$ cat src/rtl/vga_blinken_tiles_pkg.sv
// Shared constants for the blinking-tile colour stage: video timing,
// update FSM encoding, LFSR taps and the tile palette.
package vga_blinken_tiles_pkg;

  localparam int unsigned VGA_RES_H = 640;
  localparam int unsigned VGA_RES_V = 480;

  localparam logic [15:0] LFSR_TAPS = 16'hB400;

  typedef enum logic {
    IDLE   = 1'b0,
    UPDATE = 1'b1
  } upd_state_e;

  // RGB332 tile colours, indexed by (tile index + phase) mod 8
  function automatic logic [7:0] palette_rgb(input logic [2:0] idx);
    logic [7:0] c;
    case (idx)
      3'd0:    c = 8'hE0;
      3'd1:    c = 8'hFC;
      3'd2:    c = 8'h1C;
      3'd3:    c = 8'h1F;
      3'd4:    c = 8'h03;
      3'd5:    c = 8'hE3;
      3'd6:    c = 8'hF4;
      default: c = 8'hFF;
    endcase
    return c;
  endfunction

endpackage

$ cat src/rtl/vga_blinken_tiles_lfsr.sv
// 16-bit right-shifting Galois LFSR with zero-lock recovery.
module lfsr16_galois
  import vga_blinken_tiles_pkg::*;
#(
  parameter logic [15:0] SEED = 16'hACE1
) (
  input  logic        PIXEL_CLK,
  input  logic        RESET_N,
  input  logic        advance,
  output logic [15:0] state
);

  logic [15:0] state_q;
  logic [15:0] state_d;

  // Next state: escape the all-zero lock first, otherwise shift when asked
  always_comb begin
    state_d = state_q;
    if (state_q == 16'h0000) begin
      state_d = SEED;
    end else if (advance) begin
      state_d = {1'b0, state_q[15:1]} ^ (state_q[0] ? LFSR_TAPS : 16'h0000);
    end
  end

  // State register, reseeded on reset
  always_ff @(posedge PIXEL_CLK or negedge RESET_N) begin
    if (!RESET_N) begin
      state_q <= SEED;
    end else begin
      state_q <= state_d;
    end
  end

  assign state = state_q;

endmodule

$ cat src/rtl/vga_blinken_tiles.sv
// Colour stage behind the VGA sync generator: draws a grid of blinking
// tiles with a 3-cycle pipeline and delay-matched syncs. Tile states are
// scrambled by an LFSR during vertical blanking every few frames.
module vga_blinken_tiles
  import vga_blinken_tiles_pkg::*;
#(
  parameter int unsigned TILE_LOG2       = 6,
  parameter int unsigned TILES_X         = 10,
  parameter int unsigned TILES_Y         = 8,
  parameter int unsigned FRAMES_PER_STEP = 30,
  parameter logic [15:0] LFSR_SEED       = 16'hACE1,
  parameter logic [7:0]  GRID_COLOUR     = 8'h49
) (
  input  logic        PIXEL_CLK,
  input  logic        RESET_N,
  input  logic [12:0] locX,
  input  logic [12:0] locY,
  input  logic        in_image,
  input  logic        sync_h,
  input  logic        sync_v,
  output logic [7:0]  rgb,
  output logic        sync_h_out,
  output logic        sync_v_out,
  output logic        in_image_out
);

  localparam int unsigned COORD_W = 13;
  localparam int unsigned TILE_W  = COORD_W - TILE_LOG2;
  localparam int unsigned NTILES  = TILES_X * TILES_Y;
  localparam int unsigned IDX_W   = (NTILES > 8) ? $clog2(NTILES) : 3;

  // Stage 1 registers
  logic [TILE_W-1:0] tx1_q, tx1_d;
  logic [TILE_W-1:0] ty1_q, ty1_d;
  logic              grid1_q, grid1_d;
  logic              img1_q, img1_d;
  logic              hs1_q, hs1_d;
  logic              vs1_q, vs1_d;

  // Stage 2 registers
  logic              tile_on2_q, tile_on2_d;
  logic [2:0]        pal2_q, pal2_d;
  logic              grid2_q, grid2_d;
  logic              img2_q, img2_d;
  logic              hs2_q, hs2_d;
  logic              vs2_q, vs2_d;

  // Stage 3 (output) registers
  logic [7:0]        rgb3_q, rgb3_d;
  logic              img3_q, img3_d;
  logic              hs3_q, hs3_d;
  logic              vs3_q, vs3_d;

  // Tile update control
  upd_state_e        state_q;
  logic [IDX_W-1:0]  idx_q;
  logic [7:0]        cnt_q;
  logic [2:0]        phase_q;
  logic [NTILES-1:0] tiles_q;

  logic              frame_tick;
  logic              lfsr_adv;
  logic [15:0]       lfsr_state;
  logic              unused_lfsr_bits;

  logic [IDX_W-1:0]  tile_idx;
  logic              in_range;
  logic [IDX_W-1:0]  rd_idx;

  // First blanking line, first pixel: once-per-frame event
  assign frame_tick = (locX == 13'd0) && (locY == 13'(VGA_RES_V));
  assign lfsr_adv   = (state_q == UPDATE);

  lfsr16_galois #(
    .SEED(LFSR_SEED)
  ) u_lfsr (
    .PIXEL_CLK(PIXEL_CLK),
    .RESET_N  (RESET_N),
    .advance  (lfsr_adv),
    .state    (lfsr_state)
  );

  assign unused_lfsr_bits = ^lfsr_state[15:1];

  // Pipeline next-state: tile coordinates, tile lookup, then colour select
  always_comb begin
    tx1_d   = locX[COORD_W-1:TILE_LOG2];
    ty1_d   = locY[COORD_W-1:TILE_LOG2];
    grid1_d = (locX[TILE_LOG2-1:0] == '0) | (locY[TILE_LOG2-1:0] == '0);
    img1_d  = in_image;
    hs1_d   = sync_h;
    vs1_d   = sync_v;

    in_range   = (16'(tx1_q) < 16'(TILES_X)) && (16'(ty1_q) < 16'(TILES_Y));
    tile_idx   = IDX_W'(ty1_q) * IDX_W'(TILES_X) + IDX_W'(tx1_q);
    rd_idx     = in_range ? tile_idx : '0;
    tile_on2_d = in_range & tiles_q[rd_idx];
    pal2_d     = tile_idx[2:0] + phase_q;
    grid2_d    = grid1_q;
    img2_d     = img1_q;
    hs2_d      = hs1_q;
    vs2_d      = vs1_q;

    rgb3_d = 8'h00;
    if (!img2_q) begin
      rgb3_d = 8'h00;
    end else if (grid2_q) begin
      rgb3_d = GRID_COLOUR;
    end else if (tile_on2_q) begin
      rgb3_d = palette_rgb(pal2_q);
    end
    img3_d = img2_q;
    hs3_d  = hs2_q;
    vs3_d  = vs2_q;
  end

  // Pipeline registers, all cleared on reset
  always_ff @(posedge PIXEL_CLK or negedge RESET_N) begin
    if (!RESET_N) begin
      tx1_q      <= '0;
      ty1_q      <= '0;
      grid1_q    <= 1'b0;
      img1_q     <= 1'b0;
      hs1_q      <= 1'b0;
      vs1_q      <= 1'b0;
      tile_on2_q <= 1'b0;
      pal2_q     <= 3'd0;
      grid2_q    <= 1'b0;
      img2_q     <= 1'b0;
      hs2_q      <= 1'b0;
      vs2_q      <= 1'b0;
      rgb3_q     <= 8'h00;
      img3_q     <= 1'b0;
      hs3_q      <= 1'b0;
      vs3_q      <= 1'b0;
    end else begin
      tx1_q      <= tx1_d;
      ty1_q      <= ty1_d;
      grid1_q    <= grid1_d;
      img1_q     <= img1_d;
      hs1_q      <= hs1_d;
      vs1_q      <= vs1_d;
      tile_on2_q <= tile_on2_d;
      pal2_q     <= pal2_d;
      grid2_q    <= grid2_d;
      img2_q     <= img2_d;
      hs2_q      <= hs2_d;
      vs2_q      <= vs2_d;
      rgb3_q     <= rgb3_d;
      img3_q     <= img3_d;
      hs3_q      <= hs3_d;
      vs3_q      <= vs3_d;
    end
  end

  // Frame counting, phase stepping and the one-tile-per-cycle update walk
  always_ff @(posedge PIXEL_CLK or negedge RESET_N) begin
    if (!RESET_N) begin
      state_q <= IDLE;
      idx_q   <= '0;
      cnt_q   <= 8'd0;
      phase_q <= 3'd0;
      tiles_q <= '0;
    end else begin
      if (frame_tick) begin
        if (cnt_q == 8'(FRAMES_PER_STEP - 1)) begin
          cnt_q   <= 8'd0;
          phase_q <= phase_q + 3'd1;
          if (state_q == IDLE) begin
            state_q <= UPDATE;
            idx_q   <= '0;
          end
        end else begin
          cnt_q <= cnt_q + 8'd1;
        end
      end
      if (state_q == UPDATE) begin
        tiles_q[idx_q] <= tiles_q[idx_q] ^ lfsr_state[0];
        if (idx_q == IDX_W'(NTILES - 1)) begin
          state_q <= IDLE;
        end else begin
          idx_q <= idx_q + 1'b1;
        end
      end
    end
  end

  assign rgb          = rgb3_q;
  assign sync_h_out   = hs3_q;
  assign sync_v_out   = vs3_q;
  assign in_image_out = img3_q;

endmodule

$ cat config.mk
export PLATFORM = asap7
export DESIGN_NAME = vga_blinken_tiles
export DESIGN_NICKNAME = d
export VERILOG_FILES = /design/src/rtl/vga_blinken_tiles_pkg.sv /design/src/rtl/vga_blinken_tiles_lfsr.sv /design/src/rtl/vga_blinken_tiles.sv
export SDC_FILE = /design/constraint.sdc
export NUM_CORES = 1
export LEC_CHECK = 0
export BUFFER_PORTS_ARGS = -buffer_cell BUFx2_ASAP7_75t_R
export CORE_MARGIN = 1
export CORE_UTILIZATION = 30
export CORNER = TC
export DETAILED_ROUTE_END_ITERATION = 7
export HOLD_SLACK_MARGIN = 10.0
export MAX_ROUTING_LAYER = M5
export PLACE_DENSITY_LB_ADDON = 0.1
export SYNTH_ARGS = -nofsm -noshare
export SYNTH_HDL_FRONTEND = slang
export SYNTH_SLANG_ARGS = --single-unit
$ cat constraint.sdc
# times in ps, capacitances in fF
create_clock -name PIXEL_CLK -period 570 [get_ports PIXEL_CLK]
set_input_delay 57 -clock PIXEL_CLK [delete_from_list [all_inputs] [get_ports PIXEL_CLK]]
set_output_delay 57 -clock PIXEL_CLK [all_outputs]
set_load 0.5 [all_outputs]
# After elaboration in Yosys (flattened, before gate mapping)
# Cells that the tools add are included.
# Widths: inputs -> output; s select.
# op_classes
add_sub_neg,5
multipliers,1
n_lt_le_gt_ge,5
eq_ne,9
mux,25
bitwise,4
reduce_logical,10
# ops
cell,n
$bwmux 80,1
$pmux 8 s7,1
$mux 16,3
$mux 7,6
$mux 8,4
$logic_not 16->1,1
$lt 7x8->1 const B,2
$xor 15x16->16,1
$bmux 1 s7,2
$lt 7x4->1 const B,2
$eq 13x9->1 const B,1
$logic_not 13->1,1
$logic_not 6->1,2
$eq 3x3->1 const B,3
$add 8x1->8 const B,1
$eq 8x5->1 const B,1
$add 7x1->7 const B,1
$add 7x7->7,1
$demux 1 s7,1
$eq 7x7->1 const B,1
$ge 7x1->1 const B,1
$mul 7x3->6 const B,1
$mux 1,7
$eq 3x2->1 const B,2
10 further kinds,12
# totals
reg_bits,152
input_bits,31
out_inout_bits,11
wordCells,81

# Logic depth before layout (Yosys ltp)
# Gate-level depths: netlist of run 1.
# depth
ltp_word,6
ltp_mapped,14
mapped_depth_nobuf,14

# Hierarchy
# From an unflattened synthesis of run 1, not the netlist that was laid out.
# hier_totals
cells_unflattened,1016
area_unflattened_um2,140.493
# by_module_without_submodules
mod,n_inst,cells_each,area_each_um2,seq_area_each_um2
vga_blinken_tiles,1,918,127.210,50.797
lfsr16_galois,1,98,13.282,6.065

# Least setup slack after synthesis of run 1
# OpenSTA, ideal clock, no wires.
# synth_timing
path_kind,register -> register
from,reg ty1_q[0]
to,reg tile_on2_q
setup_ps,8.7
t_arrival_ps,463.1
required_ps,561.3
slack_ps,98.2
stages_incl_launch_ff,13
path_buffers,1
period_less_slack_ps,471.8
path_cell_list,DFFASRHQNx1 -> OR2x2 -> INVx1 -> FAx1 -> INVx1 -> AND4x1 -> BUFx2 -> AND2x2 -> AO21x1 -> OA21x2 -> AO221x1 -> AOI211x1 -> OA221x2
# synth_via
elab_chain_len,6
word_cells_on_any_way,8
classes_between,add/sub: 1; mul: 1; order compare: 1; mux: 3; bitwise: 1; reduce/logical: 1
# synth_rtl
item,line,text
start: declaration,vga_blinken_tiles.sv:34,"logic [TILE_W-1:0] ty1_q, ty1_d;"
start signal: assignment,vga_blinken_tiles.sv:138,ty1_q <= ty1_d;
$mul 7x3->6 / $lt 7x4->1 (equally long branches),"vga_blinken_tiles.sv:95, vga_blinken_tiles.sv:94",
$add 7x7->7 / $logic_and 1x1->1 (equally long branches),"vga_blinken_tiles.sv:95, vga_blinken_tiles.sv:94",
$mux 7,vga_blinken_tiles.sv:96,rd_idx = in_range ? tile_idx : '0;
$bmux 1 s7,vga_blinken_tiles.sv:97,tile_on2_d = in_range & tiles_q[rd_idx];
$mux 1 (implied by the code),vga_blinken_tiles.sv:97,
$and 1x1->1 (*),vga_blinken_tiles.sv:97,
net tile_on2_d,vga_blinken_tiles.sv:41,"logic tile_on2_q, tile_on2_d;"
end signal: assignment,vga_blinken_tiles.sv:143,tile_on2_q <= tile_on2_d;
end: declaration,vga_blinken_tiles.sv:41,
# Mark *: on every way through the listed nets, which the timed path passes. The rest lies on a longest branch. The select of a mux whose other input is x is not followed.
# A chain may end at the register's enable or synchronous reset.

# Final worst setup path of run 1
# Same ends and word-level chain as after synthesis.

==> key figures, run 1 <==
Setup path
  • WP depth: 12
  • Worst-case reg-to-reg path depth: 12
  • Data arrival time of the critical path: 579 ps
  • Capturing point of the worst reg2reg path: tile_on2_q
  • Setup crit start kind: flop
  • Cell-by-cell trace of the critical path: OR2x2, INVx1, FAx1, BUFx3, INVx1, AND4x1, AO221x1, AND3x1, OR3x1, AND3x1, AOI211x1, OA221x2
  • Destination of the critical timing path: tile_on2_q
  • Slowest cell delay on critical path: 85 ps
  • Crit path max-delay family: simple AND/OR/NAND/NOR gates
  • R2R Path Start: ty1_q[0]
  • Register-to-register path setup slack: 73 ps
  • Crit path max-delay cell type: AND4x1_ASAP7_75t_R
  • Crit path max fanout: 14
  • Critical path type: flop to flop
  • Start point of the critical path: ty1_q[0]
  • Worst endpoint required time: 652 ps
  • Kind of end point of the critical path: flop
  • Number of buffers and inverters on the critical path: 3

Synthesis
  • Cell area after technology mapping: 133 sq um
  • Commonest register cell after synthesis: DFFASRHQNx1_ASAP7_75t_R
  • Post-Synthesis Cells: 961
  • Most common library cells after synthesis: NAND2x1_ASAP7_75t_R, DFFASRHQNx1_ASAP7_75t_R, AO21x1_ASAP7_75t_R
  • Share of synthesized registers carrying an async set or reset: 1.00
  • Count of synthesis-stage warnings from yosys: 1
  • Synth Area per Inst: 0.138 sq um
  • Cell type with the highest aggregate area in the netlist: DFFASRHQNx1_ASAP7_75t_R
  • Share of the synthesized area in the top cell type: 0.429
  • Sequential-to-total area share from yosys stat: 0.429
  • Cell with the most instances after synthesis: NAND2x1_ASAP7_75t_R
  • Synthesis-stage register bit count: 150
  • Largest cells by area after synthesis: DFFASRHQNx1_ASAP7_75t_R, NAND2x1_ASAP7_75t_R, OA21x2_ASAP7_75t_R
  • Distinct cell type count of the synthesized netlist: 36

Floorplanning
  • Number of placement rows: 77
  • Width of the die: 23.0 microns
  • Initial Utilization: 0.304
  • Total die area: 530 sq um
  • Boundary Pins: 42
  • Placeable Area: 436 sq um
  • Height of the die: 23.0 microns

Cells and area
  • Number of nets in the layout: 1231
  • Final Non-Filler Cells: 1362
  • Share of final-layout standard cells stronger than drive strength 1: 0.318
  • Area growth from synthesis to layout: 15.8%
  • Number of antenna repair diodes: 0
  • Total of fill cells in the finished design: 2099

Timing
  • Aggregate negative setup slack: 0 ps
  • Fmax: 2010 MHz
  • Worst Tran Pin Value: 247 ps
  • Shortest period the worst path allows: 497 ps
  • Unrepaired setup endpoints after global routing: false
  • Setup violators final: 0
  • Slew Limit Headroom: 0.229
  • Final Max Slew Viols: 0
  • Final-report hold violation count: 0
  • Setup clock skew after layout: 6.54 ps
  • Ratio of final minimum period to clock period: 0.872

Drt
  • DRC violations left: 0
  • Length of routed M3 wiring: 1650 microns
  • Detail Route M4 WL: 194 microns
  • Overall routed net length: 3460 microns
  • Pre-antenna DRT Iters: 4
  • Highest metal layer with signal wires: M5
  • Number of antenna-violating nets in the routed design: 0
  • Number of design-rule violations left by the first detailed-router iteration: 321
  • Total via count after detailed routing: 9697
  • Via density per instance: 7.12
  • Wirelength per Cell: 2.54 microns
  • Wire length on M2: 1540 microns

Power
  • Total power per unit cell area: 3740 nW/um^2
  • Static leakage: 0.128 uW
  • Peak supply drop: 0.00236 V

GRT
  • Via count of the first global-routing pass: 8615
  • Remaining global-route overflow: 0
  • Global-route wire length before repair: 5090 microns
  • Largest net degree at the start of global routing: 82
  • Overall routing resource usage: 0.104

Clocking
  • Total CTS buffers: 17
  • Clock root cell: BUFx4_ASAP7_75t_R
  • Number of H-tree levels: 4
  • Number of instances resized during post-cts repair: 0
  • Worst-case clock buffer depth: 2
  • Clock latency reported for the late side of the worst-skew pair: 91 ps
  • Reg clk slew, reported paths: 16 ps
  • Clock Sinks: 150
  • Clock tree from TritonCTS: done

Placement
  • Post-detail-place hpwl: 2270 microns
  • Number of placed cells counting well taps: 1262
  • Number of buffers added on ports: 41
  • Routability cong.: 0.615

Run
  • Max capacitance violation total: 0

Run status
  • Status: finished, final reports clean

Min path
  • Min-Delay Path Class: input port to flop
worst reg2reg max path, delay by kind of cell (launching register included):
family	cells	stage delay (ps)
AOI/OAI and AO/OA	3	111
adders and majority gates	1	40
and+or+nand+nor	5	192
DFF	1	75
buffers and inverters	3	70
power breakdown:
part           total [uW]  leakage, uW  internal [uW]  switching [uW]
Combinational        63.9       0.0951           27.1            36.7
Sequential            222       0.0255            219            3.52
Clock                 287      0.00704            149             138
state kept, by name, summed over array words and instances (netlist names):
signal / count
rgb: 6
grid2_q: 1
idx_q: 7
lfsr_adv: 1
vs2_q: 1
sync_v_out: 1
tx1_q: 7
hs1_q: 1
grid1_q: 1
phase_q: 3
pal2_q: 3
u_lfsr.state: 16
hs2_q: 1
ty1_q: 7
img2_q: 1
vs1_q: 1
in_image_out: 1
cnt_q: 8
tile_on2_q: 1
tiles_q: 80
img1_q: 1
sync_h_out: 1
worst min-delay path by stage:
stage,start,to,slack [ps],cells after the start
after detailed placement,grid1_q,grid2_q,47,1
after global routing,locY[11],ty1_q[5],10,4
after CTS,in_image,img1_q,10,4
after floorplan,RESET_N,u_lfsr.state[0],30,0
after global placement,vs2_q,sync_v_out,47,1
final,locY[8],ty1_q[2],20,4
per-stage QoR:
step	hold WS (ps)	setup WS, ps	utilization	power, uW	area, sq um
after floorplan	30.3	98.2	-	266	139
after global placement	46.8	86.2	0.329	284	143
after detailed placement	47.4	82.4	0.329	284	143
after CTS	10.3	76.8	0.351	581	153
after global routing	10.1	59.8	0.352	596	153
final	20.0	73.2	0.352	574	153
layout make-up:
cell class | count | area, sq um | area share
clock inverters | 12 | 1.36 | 0.00884
flip-flops and latches | 150 | 56.9 | 0.371
clock buffers | 20 | 3.82 | 0.0249
multi-input cells | 651 | 65.8 | 0.429
repair buffers | 132 | 10.5 | 0.0681
tie cells | 150 | 6.56 | 0.0428
inverters | 93 | 4.08 | 0.0266
well taps | 154 | 4.49 | 0.0293
metal layers:
metal | track usage | vias to the layer above
M3 | 0.155 | 374
M5 | 0.0203 | 0
M4 | 0.0212 | 59
M7 | - | -
M6 | - | 0
M2 | 0.196 | 5702
M1 | - | 3562
kinds of logic (layout without fill, tap and decap cells):
group / Yosys count / in the layout / synth area share
AND/OR/NAND/NOR: 323 / 323 / 0.216
AO/OA/AOI/OAI: 296 / 296 / 0.241
buffers and inverters: 159 / 257 / 0.0741
flip-flops: 150 / 150 / 0.429
XOR/XNOR: 23 / 23 / 0.0278
adder cells (fa/ha/maj): 9 / 9 / 0.0117
other: 1 / 150 / 0.000330
cell usage in the layout, fill, tap and decap left out, types with 3 or more instances in the layout:
cell type and instances:
AND2x2_ASAP7_75t_R 41, AND3x1_ASAP7_75t_R 31, AND4x1_ASAP7_75t_R 6, AO21x1_ASAP7_75t_R 95, AO221x1_ASAP7_75t_R 23, AO32x1_ASAP7_75t_R 7, AOI211x1_ASAP7_75t_R 4, AOI21x1_ASAP7_75t_R 11
BUFx10_ASAP7_75t_R 17, BUFx2_ASAP7_75t_R 109, BUFx3_ASAP7_75t_R 15, BUFx6f_ASAP7_75t_R 8, DFFASRHQNx1_ASAP7_75t_R 150, FAx1_ASAP7_75t_R 5, INVx1_ASAP7_75t_R 92, INVx3_ASAP7_75t_R 4
INVx6_ASAP7_75t_R 4, MAJx2_ASAP7_75t_R 4, NAND2x1_ASAP7_75t_R 171, NOR2x1_ASAP7_75t_R 27, OA211x2_ASAP7_75t_R 44, OA21x2_ASAP7_75t_R 92, OA22x2_ASAP7_75t_R 3, OAI21x1_ASAP7_75t_R 10
OR2x2_ASAP7_75t_R 10, OR3x1_ASAP7_75t_R 24, OR4x1_ASAP7_75t_R 6, OR5x1_ASAP7_75t_R 4, TIEHIx1_ASAP7_75t_R 150, XNOR2x2_ASAP7_75t_R 10, XOR2x2_ASAP7_75t_R 13
what timing repair did:
action / CTS / global route
hold buffers: 60 / 8
setup endpoints to repair: 0 / 0
hold endpoints to repair: 27 / 8
setup buffers: 0 / 0
(Power assumes the default switching activity.)
==> run 2: changes to the inputs <==
==> constraint.sdc (replaced) <==
# times in ps, capacitances in fF
create_clock -name PIXEL_CLK -period 600 [get_ports PIXEL_CLK]
set_input_delay 60 -clock PIXEL_CLK [delete_from_list [all_inputs] [get_ports PIXEL_CLK]]
set_output_delay 60 -clock PIXEL_CLK [all_outputs]
set_load 0.5 [all_outputs]
==> run 2 against run 1 <==
Utilization shrank 0.25 points. Via count up 0.43%. Clock-buffer cell count up 1. Die area unchanged. Critical endpoint unchanged. Largest power group unchanged. Highest routed layer unchanged.
==> key figures, run 2 (synthesis results as in run 1) <==
GRT
  • Largest net degree at the start of global routing: 64 (was 82)
  • Overall routing resource usage: 0.106 (was 0.104)
  • Global-route wire length before repair: 5200 microns (was 5090 microns)
  • Via count of the first global-routing pass: 8704 (was 8615)
  • Remaining global-route overflow: 0 (unchanged)

Floorplanning
  • Placeable Area: 436 sq um (unchanged)
  • Total die area: 530 sq um (unchanged)
  • Height of the die: 23.0 microns (unchanged)
  • Initial Utilization: 0.304 (unchanged)
  • Width of the die: 23.0 microns (unchanged)
  • Boundary Pins: 42 (unchanged)
  • Number of placement rows: 77 (unchanged)

Setup path
  • R2R Path Start: ty1_q[0] (unchanged)
  • Crit path max fanout: 14 (unchanged)
  • Setup crit start kind: flop (unchanged)
  • Kind of end point of the critical path: flop (unchanged)
  • Register-to-register path setup slack: 80 ps (was 73 ps)
  • Start point of the critical path: ty1_q[0] (unchanged)
  • Worst endpoint required time: 686 ps (was 652 ps)
  • Worst-case reg-to-reg path depth: 12 (unchanged)
  • Data arrival time of the critical path: 605 ps (was 579 ps)
  • Capturing point of the worst reg2reg path: tile_on2_q (unchanged)
  • Critical path type: flop to flop (unchanged)

Power
  • Internal power: 375 uW (was 395 uW)
  • Total power after layout: 537 uW (was 574 uW)
  • Comb power frac: 0.111 (about the same)
  • Sequential group share of total power: 0.394 (was 0.388)
  • Switch share: 0.301 (was 0.311)
  • Peak supply drop: 0.00223 V (was 0.00236 V)
  • Clk network pwr share: 0.495 (was 0.501)
  • Switching pwr: 162 uW (was 178 uW)
  • Static leakage: 0.126 uW (was 0.128 uW)
  • Total power per unit cell area: 3520 nW/um^2 (was 3740 nW/um^2)

Drt
  • Number of design-rule violations left by the first detailed-router iteration: 150 (was 321)
  • Via density per instance: 7.20 (was 7.12)
  • Total via count after detailed routing: 9739 (was 9697)
  • Overall routed net length: 3490 microns (was 3460 microns)
  • Wirelength per Cell: 2.58 microns (was 2.54 microns)
  • DRC violations left: 0 (unchanged)
  • Pre-antenna DRT Iters: 4 (unchanged)
  • Number of antenna-violating nets in the routed design: 0 (unchanged)

Clocking
  • Number of buffers inserted to repair setup after CTS: 0 (unchanged)
  • Worst-case clock buffer depth: 2 (unchanged)
  • Clock latency reported for the late side of the worst-skew pair: 92 ps (was 91 ps)
  • Number of instances resized during post-cts repair: 0 (unchanged)
  • Clock Sinks: 150 (unchanged)
  • Number of H-tree levels: 4 (unchanged)
  • Clock root cell: BUFx4_ASAP7_75t_R (unchanged)
  • Reg clk slew, reported paths: 16 ps (about the same)
  • Total CTS buffers: 17 (unchanged)
  • Clock tree from TritonCTS: done (unchanged)

Cells and area
  • Area growth from synthesis to layout: 15.0% (was 15.8%)
  • Area occupied by multi-input gates: 65.8 sq um (unchanged)
  • Total non-filler cell area in the finished layout: 152 sq um (was 153 sq um)
  • Max reg flops: 80 (unchanged)
  • Most frequent cells in the layout: NAND2x1_ASAP7_75t_R, DFFASRHQNx1_ASAP7_75t_R, TIEHIx1_ASAP7_75t_R (unchanged)
  • Largest register by flop count: tiles_q (unchanged)
  • Most common cell after layout, fill and taps aside: NAND2x1_ASAP7_75t_R (unchanged)
  • Number of antenna repair diodes: 0 (unchanged)
  • Share of final-layout standard cells stronger than drive strength 1: 0.313 (was 0.318)
  • Sequential standard cell area: 56.9 sq um (unchanged)
  • Number of nets in the layout: 1223 (was 1231)
  • Total of fill cells in the finished design: 2169 (was 2099)

Timing
  • Ratio of final minimum period to clock period: 0.866 (was 0.872)
  • Slew Limit Headroom: 0.294 (was 0.229)
  • Worst Tran Pin Value: 226 ps (was 247 ps)
  • Hold WS: 21.3 ps (was 20.0 ps)
  • Fmax: 1920 MHz (was 2010 MHz)
  • Aggregate negative setup slack: 0 ps (unchanged)
  • Unrepaired setup endpoints after global routing: false (unchanged)
  • Setup violators final: 0 (unchanged)
  • Shortest period the worst path allows: 520 ps (was 497 ps)
  • Setup clock skew after layout: 7.53 ps (was 6.54 ps)
  • Final-report hold violation count: 0 (unchanged)
  • Final Max Slew Viols: 0 (unchanged)

Placement
  • Post-Place Cell Area: 143 sq um (about the same)
  • Number of buffers added on ports: 41 (unchanged)
  • Routability cong.: 0.607 (was 0.615)
  • Post-detail-place hpwl: 2280 microns (was 2270 microns)

Run
  • Max capacitance violation total: 0 (unchanged)

Min path
  • Beginning of the worst hold path: sync_h (was locY[8])
  • Hold Path Depth: 4 (unchanged)
  • Min-Delay Path Class: input port to flop (unchanged)
  • WHS Endpoint: hs1_q (was ty1_q[2])

Run status
  • Status: finished, final reports clean (unchanged)
-- run 2: cell types whose count changed in the layout (fill, tap and decap cells not counted), sizes merged --
cell / delta
INV: -1
CKINVDC: -1
BUF: -7
-- run 2: how the worst max path moves through the flow --
stage / end / slack, ps / depth (start not counted)
after detailed placement: tile_on2_q / 87 / 12
final: tile_on2_q / 80 / 12
after global placement: tile_on2_q / 82 / 12
after CTS: tile_on2_q / 87 / 12
after global routing: tile_on2_q / 65 / 12
after floorplan: tile_on2_q / 128 / 12
-- run 2: power groups by stage --
stage | Clock (uW) | Sequential (uW) | Combinational [uW]
floorplan | 0 | 216 | 36.9
global placement | 0 | 216 | 53.4
detailed placement | 0 | 216 | 53.4
CTS | 273 | 211 | 59.6
global route | 283 | 211 | 63.5
finish | 266 | 211 | 59.6
-- run 2: stage by stage --
step                      cells  utilization  worst slack [ps]
after floorplan            1110            -               128
after global placement     1262        0.329              82.4
after detailed placement   1262        0.329              87.2
after CTS                  1352        0.350              86.5
after global routing       1353        0.350              65.3
final                      1353        0.350              80.4
-- run 2: final cells by class --
class,instances,area share
Clock buffer,21,0.0257
Clock inverter,10,0.00574
Inverter,93,0.0268
Multi-Input combinational cell,651,0.432
Sequential cell,150,0.373
Tap cell,154,0.0295
Tie cell,150,0.0431
Timing Repair Buffer,124,0.0640
-- run 2: per-layer routing --
| layer | track usage | vias to the layer above | wire [microns] |
|---|---|---|---|
| M1 | - | 3546 | - |
| M2 | 0.196 | 5735 | 1500 |
| M3 | 0.159 | 394 | 1700 |
| M4 | 0.0249 | 64 | 219 |
| M5 | 0.0186 | 0 | 65 |
| M6 | - | 0 | 0 |
| M7 | - | - | 0 |
-- run 2: critical path, stage by stage (launching register included) --
cell and delay (ps):
DFFASRHQNx1_ASAP7_75t_R 74, OR2x2_ASAP7_75t_R 33, INVx1_ASAP7_75t_R 13, FAx1_ASAP7_75t_R 39
BUFx3_ASAP7_75t_R 29, INVx1_ASAP7_75t_R 36, AND4x1_ASAP7_75t_R 95, AO221x1_ASAP7_75t_R 44
AND3x1_ASAP7_75t_R 27, OR3x1_ASAP7_75t_R 20, AND3x1_ASAP7_75t_R 31, AOI211x1_ASAP7_75t_R 21
OA221x2_ASAP7_75t_R 43
-- run 2: what timing repair did --
action / in CTS / in global routing
setup endpoints to repair: 0 / 0
endpoints found under the hold margin: 62 / 5
hold buffers: 59 / 1
==> run 3: changes to the inputs <==
--- a/config.mk
+++ b/config.mk
@@ -5,6 +5,7 @@
 export SDC_FILE = /design/constraint.sdc
 export NUM_CORES = 1
 export LEC_CHECK = 0
+export ABC_AREA = 1
 export BUFFER_PORTS_ARGS = -buffer_cell BUFx2_ASAP7_75t_R
 export CORE_MARGIN = 1
 export CORE_UTILIZATION = 30
==> run 3 against run 2 <==
Via count down 1.5%. Fmax rose by 8.4%. Flip-flop and latch count unchanged. Clock power grew 36%. Non-clock buffer count down 18. Global-route usage decreased by 0.63 points. Power is 14% higher.
==> key figures, run 3 <==
Run status
  • Status: finished, final reports clean (unchanged)

Setup path
  • Crit path max-delay family: buffers and inverters (was simple AND/OR/NAND/NOR gates)
  • Number of buffers and inverters on the critical path: 3 (unchanged)
  • Setup crit start kind: flop (unchanged)
  • Kind of end point of the critical path: flop (unchanged)
  • Slowest cell delay on critical path: 81 ps (was 95 ps)
  • Most common cell on crit path: NOR2x1_ASAP7_75t_R
  • Worst endpoint required time: 658 ps (was 686 ps)
  • Cell-by-cell trace of the critical path: INVx1, NOR2x1, BUFx3, AO22x1, OA21x2, NOR2x1, AND3x1, OAI21x1, NOR2x1, XOR2x2, BUFx6f, OAI21x1 (was OR2x2, INVx1, FAx1, BUFx3, INVx1, AND4x1, AO221x1, AND3x1, OR3x1, AND3x1, AOI211x1, OA221x2)
  • Crit path max fanout: 40 (was 14)
  • Crit path max-delay cell type: DFFASRHQNx1_ASAP7_75t_R (was AND4x1_ASAP7_75t_R)
  • Critical path type: flop to flop (unchanged)
  • Data arrival time of the critical path: 537 ps (was 605 ps)

Placement
  • Number of placed cells counting well taps: 1356 (was 1262)
  • Post-detail-place hpwl: 2270 microns (was 2280 microns)
  • Routability cong.: 0.618 (was 0.607)
  • Number of buffers added on ports: 41 (unchanged)

Timing
  • Setup violators final: 0 (unchanged)
  • Ratio of final minimum period to clock period: 0.799 (was 0.866)
  • Aggregate negative setup slack: 0 ps (unchanged)
  • Final Max Slew Viols: 0 (unchanged)
  • Unrepaired setup endpoints after global routing: false (unchanged)
  • Worst Tran Pin Value: 215 ps (was 226 ps)
  • Setup clock skew after layout: 6.79 ps (was 7.53 ps)
  • Shortest period the worst path allows: 479 ps (was 520 ps)
  • Fmax: 2090 MHz (was 1920 MHz)
  • Final-report hold violation count: 0 (unchanged)
  • Slew Limit Headroom: 0.330 (was 0.294)

Cells and area
  • Max reg flops: 80 (unchanged)
  • Final Non-Filler Cells: 1439 (was 1353)
  • Number of nets in the layout: 1304 (was 1223)
  • Number of antenna repair diodes: 0 (unchanged)
  • Most frequent cells in the layout: NAND2x1_ASAP7_75t_R, DFFASRHQNx1_ASAP7_75t_R, TIEHIx1_ASAP7_75t_R (unchanged)
  • Most common cell after layout, fill and taps aside: NAND2x1_ASAP7_75t_R (unchanged)
  • Area growth from synthesis to layout: 16.0% (was 15.0%)
  • Largest register by flop count: tiles_q (unchanged)
  • Share of final-layout standard cells stronger than drive strength 1: 0.173 (was 0.313)

Power
  • Total power per unit cell area: 3790 nW/um^2 (was 3520 nW/um^2)
  • Static leakage: 0.129 uW (was 0.126 uW)
  • Peak supply drop: 0.00346 V (was 0.00223 V)

Synthesis
  • Share of the synthesized area in the top cell type: 0.407 (was 0.429)
  • Distinct cell type count of the synthesized netlist: 34 (was 36)
  • Cell type with the highest aggregate area in the netlist: DFFASRHQNx1_ASAP7_75t_R (unchanged)
  • Post-Synthesis Cells: 1041 (was 961)
  • Share of synthesized registers carrying an async set or reset: 1.00 (unchanged)
  • Commonest register cell after synthesis: DFFASRHQNx1_ASAP7_75t_R (unchanged)
  • Sequential-to-total area share from yosys stat: 0.407 (was 0.429)
  • Synth Area per Inst: 0.134 sq um (was 0.138 sq um)
  • Cell with the most instances after synthesis: NAND2x1_ASAP7_75t_R (unchanged)
  • Cell area after technology mapping: 140 sq um (was 133 sq um)
  • Largest cells by area after synthesis: DFFASRHQNx1_ASAP7_75t_R, NAND2x1_ASAP7_75t_R, OAI21x1_ASAP7_75t_R (was DFFASRHQNx1_ASAP7_75t_R, NAND2x1_ASAP7_75t_R, OA21x2_ASAP7_75t_R)
  • Count of synthesis-stage warnings from yosys: 1 (unchanged)
  • Synthesis-stage register bit count: 150 (unchanged)
  • Most common library cells after synthesis: NAND2x1_ASAP7_75t_R, DFFASRHQNx1_ASAP7_75t_R, OAI21x1_ASAP7_75t_R (was NAND2x1_ASAP7_75t_R, DFFASRHQNx1_ASAP7_75t_R, AO21x1_ASAP7_75t_R)

Drt
  • Detail Route M4 WL: 143 microns (was 219 microns)
  • Number of antenna-violating nets in the routed design: 0 (unchanged)
  • Wire length on M2: 1470 microns (was 1500 microns)
  • Length of routed M3 wiring: 1710 microns (was 1700 microns)
  • Total via count after detailed routing: 9591 (was 9739)
  • Number of design-rule violations left by the first detailed-router iteration: 169 (was 150)
  • Wirelength per Cell: 2.37 microns (was 2.58 microns)
  • Via density per instance: 6.67 (was 7.20)
  • Overall routed net length: 3410 microns (was 3490 microns)
  • Pre-antenna DRT Iters: 4 (unchanged)
  • DRC violations left: 0 (unchanged)

Clocking
  • Clock Sinks: 150 (unchanged)
  • Total CTS buffers: 17 (unchanged)
  • Clock root cell: BUFx8_ASAP7_75t_R (was BUFx4_ASAP7_75t_R)
  • Number of H-tree levels: 4 (unchanged)
  • Reg clk slew, reported paths: 14 ps (was 16 ps)
  • Clock latency reported for the late side of the worst-skew pair: 83 ps (was 92 ps)
  • Worst-case clock buffer depth: 2 (unchanged)
  • Clock tree from TritonCTS: done (unchanged)

Floorplanning
  • Placeable Area: 460 sq um (was 436 sq um)
  • Number of placement rows: 79 (was 77)
  • Initial Utilization: 0.304 (about the same)
  • Height of the die: 23.6 microns (was 23.0 microns)
  • Width of the die: 23.6 microns (was 23.0 microns)
  • Boundary Pins: 42 (unchanged)
  • Total die area: 556 sq um (was 530 sq um)

GRT
  • Via count of the first global-routing pass: 8803 (was 8704)
  • Remaining global-route overflow: 0 (unchanged)
  • Global-route wire length before repair: 5130 microns (was 5200 microns)
  • Largest net degree at the start of global routing: 85 (was 64)
  • Overall routing resource usage: 0.0998 (was 0.106)

Min path
  • Min-Delay Path Class: input port to flop (unchanged)

Run
  • Max capacitance violation total: 0 (unchanged)
## run 3: kinds of logic (layout without fill, tap and decap cells)
| logic type | Yosys count | in the layout | synth area share |
|---|---|---|---|
| flip-flops | 150 | 150 | 0.407 |
| adder cells (fa/ha/maj) | 7 | 7 | 0.00919 |
| other | 1 | 150 | 0.000313 |
| XOR/XNOR | 24 | 24 | 0.0276 |
| AND/OR/NAND/NOR | 379 | 379 | 0.244 |
| AO/OA/AOI/OAI | 294 | 294 | 0.238 |
| buffers and inverters | 186 | 277 | 0.0733 |
## run 3: metal layers
metal  vias to the layer above  part of all wire  global-route usage
M1                        3664                 -                   -
M2                        5542              0.43               0.179
M3                         320              0.50               0.155
M4                          65             0.042              0.0189
M5                           0             0.026              0.0210
M6                           0                 0                   -
M7                           -                 0                   -
## run 3: final timing paths
| check | startpoint | to | slack (ps) | depth (start not counted) |
|---|---|---|---|---|
| min in group asynchronous | RESET_N | tiles_q[60] | 26 | 2 |
| max in group asynchronous | RESET_N | tiles_q[24] | 395 | 3 |
| worst min register to register | hs1_q | hs2_q | 47 | 1 |
| worst min-delay path | locY[7] | ty1_q[1] | 16 | 3 |
| worst max-delay path | idx_q[0] | tiles_q[61] | 121 | 12 |
| worst max register to register | idx_q[0] | tiles_q[61] | 121 | 12 |
## run 3: where the power goes
part           switching (uW)  internal [uW]
combinational            36.5           22.7
clock                     146            216
sequential               2.93            189
## run 3: what timing repair did
action | 4_1_cts | 5_1_grt
setup buffers | 0 | 0
hold endpoints to repair | 18 | 2
setup endpoints to repair | 0 | 0
hold buffers | 50 | 1
resized for setup | 0 | 0
## run 3: final cells by class
type                            instances  area [sq um]
Clock buffer                           20          5.83
Clock inverter                         12          1.36
Fill cell                            2308           298
Inverter                              139          6.12
Multi-Input combinational cell        704          72.5
Sequential cell                       150          56.9
Tap cell                              158          4.61
Tie cell                              150          6.56
Timing Repair Buffer                  106          8.14
## run 3: tightest hold or removal path, cell delays in order
cell and delay (ps):
BUFx2_ASAP7_75t_R 15, BUFx2_ASAP7_75t_R 19, BUFx2_ASAP7_75t_R 18
## run 3: stage by stage
step	cell area, sq um	power, uW	worst slack, ps	util	hold WS [ps]
after floorplan	146	235	190	-	33.3
after global placement	151	251	131	0.329	46.9
after detailed placement	151	251	130	0.329	47.0
after CTS	162	621	129	0.352	10.2
after global routing	162	636	104	0.353	10.7
final	162	613	121	0.353	15.9
